[src/rtl/seven_seg_scanner_pkg.sv]
// Shared types, constants and the hex decoder for the seven-segment scanner.
// Optional feature macro: SEVEN_SEG_LEADING_ZERO_BLANK_EN (used in seven_seg_scanner.sv).
package seven_seg_pkg;

  // Active-low cathodes, {g,f,e,d,c,b,a}
  typedef logic [6:0] seg_t;

  localparam seg_t       SEG_OFF    = 7'h7F;
  localparam logic [3:0] ANODES_OFF = 4'hF;

  // Hex value to active-low segment pattern (lower-case b and d)
  function automatic seg_t hex_to_seg(input logic [3:0] value);
    seg_t seg;
    case (value)
      4'h0: seg = 7'h40;
      4'h1: seg = 7'h79;
      4'h2: seg = 7'h24;
      4'h3: seg = 7'h30;
      4'h4: seg = 7'h19;
      4'h5: seg = 7'h12;
      4'h6: seg = 7'h02;
      4'h7: seg = 7'h78;
      4'h8: seg = 7'h00;
      4'h9: seg = 7'h10;
      4'hA: seg = 7'h08;
      4'hB: seg = 7'h03;
      4'hC: seg = 7'h46;
      4'hD: seg = 7'h21;
      4'hE: seg = 7'h06;
      default: seg = 7'h0E;
    endcase
    return seg;
  endfunction

endpackage

[src/rtl/seven_seg_scanner_timer.sv]
// Slot timing: cnt runs 0..REFRESH_DIV-1 per digit slot, sel picks the digit
// round-robin and advances on each wrap.
module scan_timer
  import seven_seg_pkg::*;
#(
  parameter int unsigned REFRESH_DIV  = 100_000,
  parameter int unsigned BLANK_CYCLES = 1_000
) (
  input  logic       clk_i,
  input  logic       rst_i,
  output logic       slot_start_o,
  output logic       blank_o,
  output logic [1:0] sel_o
);

  localparam int unsigned CNT_W = $clog2(REFRESH_DIV);
  localparam logic [CNT_W-1:0] CNT_LAST  = CNT_W'(REFRESH_DIV - 1);
  localparam logic [CNT_W-1:0] CNT_BLANK = CNT_W'(BLANK_CYCLES);

  logic [CNT_W-1:0] cnt_q, cnt_d;
  logic [1:0]       sel_q, sel_d;

  // Next slot position and digit select
  always_comb begin
    cnt_d = cnt_q + 1'b1;
    sel_d = sel_q;
    if (cnt_q == CNT_LAST) begin
      cnt_d = '0;
      sel_d = sel_q + 2'd1;
    end
  end

  // Counter and select registers
  always_ff @(posedge clk_i) begin
    if (rst_i) begin
      cnt_q <= '0;
      sel_q <= '0;
    end else begin
      cnt_q <= cnt_d;
      sel_q <= sel_d;
    end
  end

  assign slot_start_o = (cnt_q == '0);
  assign blank_o      = (cnt_q < CNT_BLANK);
  assign sel_o        = sel_q;

endmodule

[src/rtl/seven_seg_scanner.sv]
// Time-multiplexes four hex digits onto a common-anode 4-digit display.
// Optional feature macro: SEVEN_SEG_LEADING_ZERO_BLANK_EN blanks a zero tens digit
// (digits 1 and 3) so paired values like "05" show as " 5".
module seven_seg_scanner
  import seven_seg_pkg::*;
#(
  parameter int unsigned REFRESH_DIV  = 100_000,
  parameter int unsigned BLANK_CYCLES = 1_000
) (
  input  logic       clk_i,
  input  logic       rst_i,
  input  logic       digit0_en_i,
  input  logic [3:0] digit0_i,
  input  logic       digit1_en_i,
  input  logic [3:0] digit1_i,
  input  logic       digit2_en_i,
  input  logic [3:0] digit2_i,
  input  logic       digit3_en_i,
  input  logic [3:0] digit3_i,
  output logic [3:0] anode_o,
  output seg_t       segments_o
);

  if (REFRESH_DIV < BLANK_CYCLES + 2) begin : g_bad_div
    $error("seven_seg_scanner: REFRESH_DIV must be >= BLANK_CYCLES+2");
  end
  if (BLANK_CYCLES < 1) begin : g_bad_blank
    $error("seven_seg_scanner: BLANK_CYCLES must be >= 1");
  end

  logic       slot_start;
  logic       blank;
  logic [1:0] sel;

  scan_timer #(
    .REFRESH_DIV  (REFRESH_DIV),
    .BLANK_CYCLES (BLANK_CYCLES)
  ) u_timer (
    .clk_i        (clk_i),
    .rst_i        (rst_i),
    .slot_start_o (slot_start),
    .blank_o      (blank),
    .sel_o        (sel)
  );

  logic       en_mux;
  logic [3:0] val_mux;
  logic       snap_en_q, snap_en_d;
  logic [3:0] snap_val_q, snap_val_d;
  logic [3:0] anode_q, anode_d;
  seg_t       seg_q, seg_d;

  // Select the digit owning the current slot
  always_comb begin
    en_mux  = digit0_en_i;
    val_mux = digit0_i;
    case (sel)
      2'd1: begin en_mux = digit1_en_i; val_mux = digit1_i; end
      2'd2: begin en_mux = digit2_en_i; val_mux = digit2_i; end
      2'd3: begin en_mux = digit3_en_i; val_mux = digit3_i; end
      default: ;
    endcase
  end

  // Snapshot the slot's digit once at slot start so mid-slot changes cannot tear
  always_comb begin
    snap_en_d  = snap_en_q;
    snap_val_d = snap_val_q;
    if (slot_start) begin
      snap_en_d  = en_mux;
      snap_val_d = val_mux;
`ifdef SEVEN_SEG_LEADING_ZERO_BLANK_EN
      // Odd select = tens digit of a pair; a zero there is shown dark
      if (sel[0] && (val_mux == 4'h0)) begin
        snap_en_d = 1'b0;
      end
`endif
    end
  end

  // Output decode: dark during the blanking lead-in or for a disabled digit
  always_comb begin
    anode_d = ANODES_OFF;
    seg_d   = SEG_OFF;
    if (!blank && snap_en_q) begin
      anode_d = ~(4'b0001 << sel);
      seg_d   = hex_to_seg(snap_val_q);
    end
  end

  // Snapshot and output registers
  always_ff @(posedge clk_i) begin
    if (rst_i) begin
      snap_en_q  <= 1'b0;
      snap_val_q <= '0;
      anode_q    <= ANODES_OFF;
      seg_q      <= SEG_OFF;
    end else begin
      snap_en_q  <= snap_en_d;
      snap_val_q <= snap_val_d;
      anode_q    <= anode_d;
      seg_q      <= seg_d;
    end
  end

  assign anode_o    = anode_q;
  assign segments_o = seg_q;

endmodule

[config.mk]
export PLATFORM = asap7
export DESIGN_NAME = seven_seg_scanner
export DESIGN_NICKNAME = d
export VERILOG_FILES = /design/src/rtl/seven_seg_scanner_pkg.sv /design/src/rtl/seven_seg_scanner_timer.sv /design/src/rtl/seven_seg_scanner.sv
export SDC_FILE = /design/constraint.sdc
export NUM_CORES = 1
export LEC_CHECK = 0
export BUFFER_PORTS_ARGS = -buffer_cell BUFx2_ASAP7_75t_R
export CORE_ASPECT_RATIO = 2
export CORE_MARGIN = 1
export CORE_UTILIZATION = 40
export CORNER = TC
export CTS_BUF_LIST = BUFx16f_ASAP7_75t_R
export DETAILED_ROUTE_END_ITERATION = 8
export PLACE_DENSITY = 0.66
export RECOVER_POWER = 25
export SYNTH_ARGS = -nofsm -noshare
export SYNTH_HDL_FRONTEND = slang
export SYNTH_SLANG_ARGS = --single-unit
[constraint.sdc]
# times in ps, capacitances in fF
create_clock -name clk_i -period 250 [get_ports clk_i]
set_clock_uncertainty 10 [all_clocks]
set_input_delay 12.5 -clock clk_i [delete_from_list [all_inputs] [get_ports clk_i]]
set_output_delay 12.5 -clock clk_i [all_outputs]
set_load 2 [all_outputs]
==> impl_metrics.yaml, run 1 <==
logic_synthesis:
  syn_area_um2: 27.0
  yosysSeqAreaShare_pct: 37.8
  yosys_warnings: 1
  syn_inst: 216
  synth_nets: 238
  ys_types: 33
  ys_seq_elements: 35
  syn_avg_cell_area_um2: 0.125
clock_tree:
  htreeDepth: 2
  clock_path_buffers: 2
  clk_root_buffer_cell: "BUFx16f"
  cts_tree: "done"
  clk_latency_ps: 41
  clk_pin_slew_worst_paths_ps: 11
  cts_made_buffers: 5
  clock-sinks: 35
detailed_routing:
  m4_wirelength_um: 27
  m3_length_um: 313
  wl_per_cell_um: 1.46
  vias_per_cell: 5.72
  drtIter0Drc: 20
  dr.pass1.iters: 3
  wirelength_um: 530
  drt-m2-wl_um: 155
  drc: 0
  vias: 2070
  antenna_left: 0
timing:
  maxSlewViolCount: 0
  min_period_over_period_pct: 106
  finalHoldViolCount: 0
  fmax_mhz: 3780
  fin_ws_ps: -14.4
  slew_headroom_pct: 77.0
  tightest_slew_ps: 73.6
  tns_ps: -64.9
  post-route-min-period_ps: 264
  setup_violations: 15
  rsz0062_at_grt: "true"
layout:
  layout_common_cells: "35 x DFFHQNx1, 32 x BUFx2, 32 x BUFx3"
  drive_gt1_share_pct: 43.5
  seqCellArea_um2: 10.2
  multi_input_area_um2: 14.7
  diodes: 0
  stdcell_count: 362
  fillers: 363
  nets: 299
  final_common_cell: "DFFHQNx1"
  post-route-cell-area_um2: 35.8
  syn2layout_area_growth_pct: 32.5
critical_path:
  crit_fanout: 7
  crit_arrival_ps: 283
  required_ps: 269
  crit_slowest_cell: "OR5x1"
  cp_cell_sequence: "OR5x1 -> OR4x2 -> XOR2x2 -> AND2x4"
  worstSetupEndpointType: "flop"
  path_class: "reg -> reg"
  critPathLaunchType: "flop"
  max_stage_delay_ps: 70
pwr:
  power.static_leakage_nw: 35.9
  ir_drop_v: 0.00866
  power_density_nw_per_um2: 12400
floorplanning:
  coreArea_um2: 65.5
  boundaryPins: 33
  dieArea_um2: 106
  fp.dieH_um: 13.6
  dieWidth_um: 7.81
  start_util_pct: 41.3
  row_count: 42
placed_design:
  dpl_cell_area_um2: 33.4
  port_buffers: 32
  gp_congestion: 0.502
  dp_hpwl_um: 423
  dp.cells: 348
outcome:
  violations: "setup timing"
  status: "complete, but fails checks"
global_route:
  grt.overflow.total: 0
  grt_max_degree: 25
  grt_use_total_pct: 6.58
  grt_pass1_vias: 2060
  grt_first_pass_wirelength_um: 866
hold_path:
  hold_path_class: "in -> reg"
job:
  maxCapViolations: 0
[worst paths after layout]
path	slack (ps)	to	cells after the start	startpoint
max	-14	u_timer.cnt_q[12]	4	u_timer.cnt_q[4]
min	4	snap_val_q[2]	3	rst_i
min reg2reg	71	u_timer.cnt_q[0]	2	u_timer.cnt_q[0]
max reg2reg	-14	u_timer.cnt_q[12]	4	u_timer.cnt_q[4]
[final cells by class]
class / count / area share [%]
flip-flops and latches: 35 / 28.5
clock inverters: 3 / 0.651
clock buffers: 5 / 4.48
repair buffers: 66 / 15.1
multi-input cells: 141 / 41.0
inverters: 28 / 3.42
well taps: 84 / 6.84
[power by group]
part           internal (mW)  switching (mW)  total [mW]
Combinational         0.0268          0.0221      0.0490
Sequential             0.173         0.00328       0.176
Clock                  0.143          0.0760       0.219
Total                  0.342           0.101       0.444
[layer usage]
layer	part of all wire (%)	track usage, %	vias to the layer above
M7	0	0	-
M6	0	0	0
M5	6.0	3.07	0
M4	5.1	2.32	26
M3	59	16.1	70
M2	29	9.97	1103
M1	-	-	871
[per-stage QoR]
stage               util (%)  power [mW]  setup WS [ps]  hold slack [ps]
floorplan                  -       0.216          -29.4             32.8
global placement        51.0       0.228          -12.9             48.2
detailed placement      51.0       0.228          -13.5             48.3
CTS                     54.1       0.446          -13.6             4.93
global route            54.7       0.455          -18.6             5.97
finish                  54.7       0.444          -14.4             4.23
[cells in the mapped netlist, drive strengths merged]
cell type | number | area (µm²)
DFFHQN | 35 | 10.2
INV | 28 | 1.22
OR3 | 25 | 2.19
NAND2 | 17 | 1.49
AND3 | 15 | 1.36
OA211 | 14 | 1.63
BUF | 13 | 1.05
OAI21 | 12 | 1.40
AND2 | 10 | 0.933
OR4 | 7 | 0.729
AO21 | 6 | 0.525
AND4 | 5 | 0.525
OR2 | 5 | 0.467
AO221 | 4 | 0.583
NOR2 | 4 | 0.350
XOR2 | 4 | 0.642
OA21 | 3 | 0.306
AND5 | 1 | 0.117
AO211 | 1 | 0.233
AO31 | 1 | 0.233
AO32 | 1 | 0.117
MAJ | 1 | 0.131
NAND3 | 1 | 0.160
NOR3 | 1 | 0.160
OR5 | 1 | 0.117
XNOR2 | 1 | 0.160
[sequential cells by signal, indices dropped and copies added, names as in the netlist]
signal,cells
anode_o,4
segments_o,7
snap_en_q,1
snap_val_q,4
u_timer.cnt_q,17
u_timer.sel_o,2
[critical path, delay by kind of cell (launching register included)]
family | cells | cell delay (ps)
xor+xnor | 1 | 39
simple gates | 3 | 149
flops | 1 | 52
[kinds of logic after synthesis]
| logic type | synth area share [%] |
|---|---|
| simple gates | 31.8 |
| compound gates | 18.6 |
| buf+inv | 8.41 |
| flops | 37.8 |
| xor+xnor | 2.97 |
| fa+ha+maj | 0.485 |
[timing repair]
item | in CTS | in global routing
setup buffers | 1 | 4
setup endpoints to repair | 10 | 16
pin swaps | 4 | 8
cloned | 1 | 0
resized for setup | 0 | 1
hold buffers | 0 | 0
Power figures use the tool's default switching activity.
==> run 2, diff against run 1 <==
--- a/config.mk
+++ b/config.mk
@@ -5,14 +5,17 @@
 export SDC_FILE = /design/constraint.sdc
 export NUM_CORES = 1
 export LEC_CHECK = 0
+export ABC_AREA = 1
 export BUFFER_PORTS_ARGS = -buffer_cell BUFx2_ASAP7_75t_R
+export CELL_PAD_IN_SITES_DETAIL_PLACEMENT = 0
+export CELL_PAD_IN_SITES_GLOBAL_PLACEMENT = 2
 export CORE_ASPECT_RATIO = 2
 export CORE_MARGIN = 1
-export CORE_UTILIZATION = 40
+export CORE_UTILIZATION = 34
 export CORNER = TC
 export CTS_BUF_LIST = BUFx16f_ASAP7_75t_R
 export DETAILED_ROUTE_END_ITERATION = 8
-export PLACE_DENSITY = 0.66
+export PLACE_DENSITY = 0.81
 export RECOVER_POWER = 25
 export SYNTH_ARGS = -nofsm -noshare
 export SYNTH_HDL_FRONTEND = slang
==> impl_metrics.yaml, run 2 <==
outcome:
  status: "complete, no violations"
floorplanning:
  boundaryPins: 33
  start_util_pct: 35.0
  dieWidth_um: 9.05
  coreArea_um2: 96.7
  row_count: 51
  dieArea_um2: 146
  fp.dieH_um: 16.1
detailed_routing:
  drc: 0
  antenna_left: 0
  vias: 2338
  wl_per_cell_um: 1.49
  dr.pass1.iters: 2
  vias_per_cell: 5.20
  wirelength_um: 672
  drtIter0Drc: 19
logic_synthesis:
  synthFlopType: "DFFHQNx1"
  ys_types: 27
  syn_avg_cell_area_um2: 0.121
  ys_seq_elements: 35
  yosysSeqAreaShare_pct: 30.2
  synthArstFlopShare_pct: 0
  syn_area_um2: 33.8
  synth_top_cells_by_area: "DFFHQNx1 30%, NAND2x1 12%, NOR2x1 11%"
  yosys_warnings: 1
  yosys.area.top_type_share_pct: 30.2
  synth_nets: 302
  syn_inst: 280
  synth_most_common_cell: "NAND2x1"
  synth.largest_area_cell: "DFFHQNx1"
  yosys-top-cells-count: "46 x NAND2x1, 42 x INVx1, 41 x NOR2x1"
timing:
  slew_headroom_pct: 78.5
  finalHoldViolCount: 0
  post-route-min-period_ps: 239
  rsz0062_at_grt: "false"
  tightest_slew_ps: 68.9
  setup_violations: 0
  fmax_mhz: 4190
  min_period_over_period_pct: 95.5
  hold_slack_ps: 2.90
  maxSlewViolCount: 0
global_route:
  grt_pass1_vias: 2437
  grt.overflow.total: 0
  grt_use_total_pct: 6.15
  grt_first_pass_wirelength_mm: 1.09
  grt_max_degree: 11
placed_design:
  dpl_cell_area_um2: 41.6
  port_buffers: 32
  gp_congestion: 0.554
  dp.cells: 441
  dp_hpwl_um: 586
critical_path:
  crit_arrival_ps: 257
  critPathLaunchType: "flop"
  worstSetupEndpointType: "flop"
  path_class: "reg -> reg"
  required_ps: 269
  crit_fanout: 7
clock_tree:
  cts.repair.resized: 0
  clk_latency_ps: 41
  clk_root_buffer_cell: "BUFx16f"
  clock-sinks: 35
  clk_pin_slew_worst_paths_ps: 10
  cts_tree: "done"
  postCtsHoldBufs: 1
  htreeDepth: 2
  post-cts-setup-buffers: 0
  cts_made_buffers: 5
  clock_path_buffers: 2
pwr:
  ir_drop_v: 0.00355
  design_power_total_uw: 441
  power_density_nw_per_um2: 10200
  power.static_leakage_nw: 40.6
layout:
  multi_input_area_um2: 20.6
  layout_common_cells: "46 x NAND2x1, 43 x INVx1, 41 x NOR2x1"
  post-route-cell-area_um2: 43.4
  drive_gt1_share_pct: 29.9
  diodes: 0
  fillers: 537
  nets: 369
  largest_reg_flops: 17
  fin_util_pct: 44.9
  syn2layout_area_growth_pct: 28.4
  stdcell_count: 450
  seqCellArea_um2: 10.2
  top_register: "u_timer.cnt_q"
  final_common_cell: "NAND2x1"
hold_path:
  hold_path_class: "in -> reg"
job:
  maxCapViolations: 0
==> run 2: per-layer routing <==
| layer | global-route usage (%) | wire length, µm |
|---|---|---|
| M7 | 0 | 0 |
| M4 | 1.49 | 21 |
| M6 | 0 | 0 |
| M3 | 15.6 | 419 |
| M5 | 3.38 | 48 |
| M2 | 8.78 | 181 |
==> run 2: final timing paths <==
kind	startpoint	endpoint	slack [ps]	depth (start not counted)
worst min register to register	snap_en_q	snap_en_q	59	3
worst max-delay path	u_timer.cnt_q[2]	u_timer.cnt_q[9]	11	7
worst min-delay path	rst_i	u_timer.sel_o[0]	3	3
worst max register to register	u_timer.cnt_q[2]	u_timer.cnt_q[9]	11	7
==> run 2: critical path: stages, from the launching register on <==
cell	delay, ps
DFFHQNx1	55
NOR2x1	25
NAND2x2	23
BUFx3	31
NOR2x1	24
NAND2x1	17
XOR2x2	30
NOR2x1	10
==> run 2: report_power, final <==
part	internal (mW)	switching (mW)	leakage (nW)
Clock	0.140	0.0721	2.69
Sequential	0.172	0.00236	7.63
Combinational	0.0239	0.0303	30.3
==> run 2: logic make-up (layout without fill, tap and decap cells) <==
kind of cell | count (synthesis) | in the layout | synth area share, %
AND/OR/NAND/NOR | 131 | 131 | 39.5
buffers and inverters | 54 | 122 | 8.97
XOR/XNOR | 5 | 5 | 2.37
AO/OA/AOI/OAI | 55 | 55 | 18.9
flip-flops | 35 | 35 | 30.2
==> run 2: metrics by stage <==
stage	TNS [ps]	worst slack, ps
3_5_place_dp	0	7.88
2_1_floorplan	-189	-20.1
4_1_cts	0	10.0
3_3_place_gp	0	9.27
6_report	0	11.3
5_1_grt	0	4.53
==> run 2: cell type report <==
cell class	instances	share of cell area, %
flip-flops and latches	35	23.5
clock inverters	3	0.370
clock buffers	5	3.70
inverters	43	4.44
multi-input cells	191	47.4
well taps	102	6.85
repair buffers	71	13.7
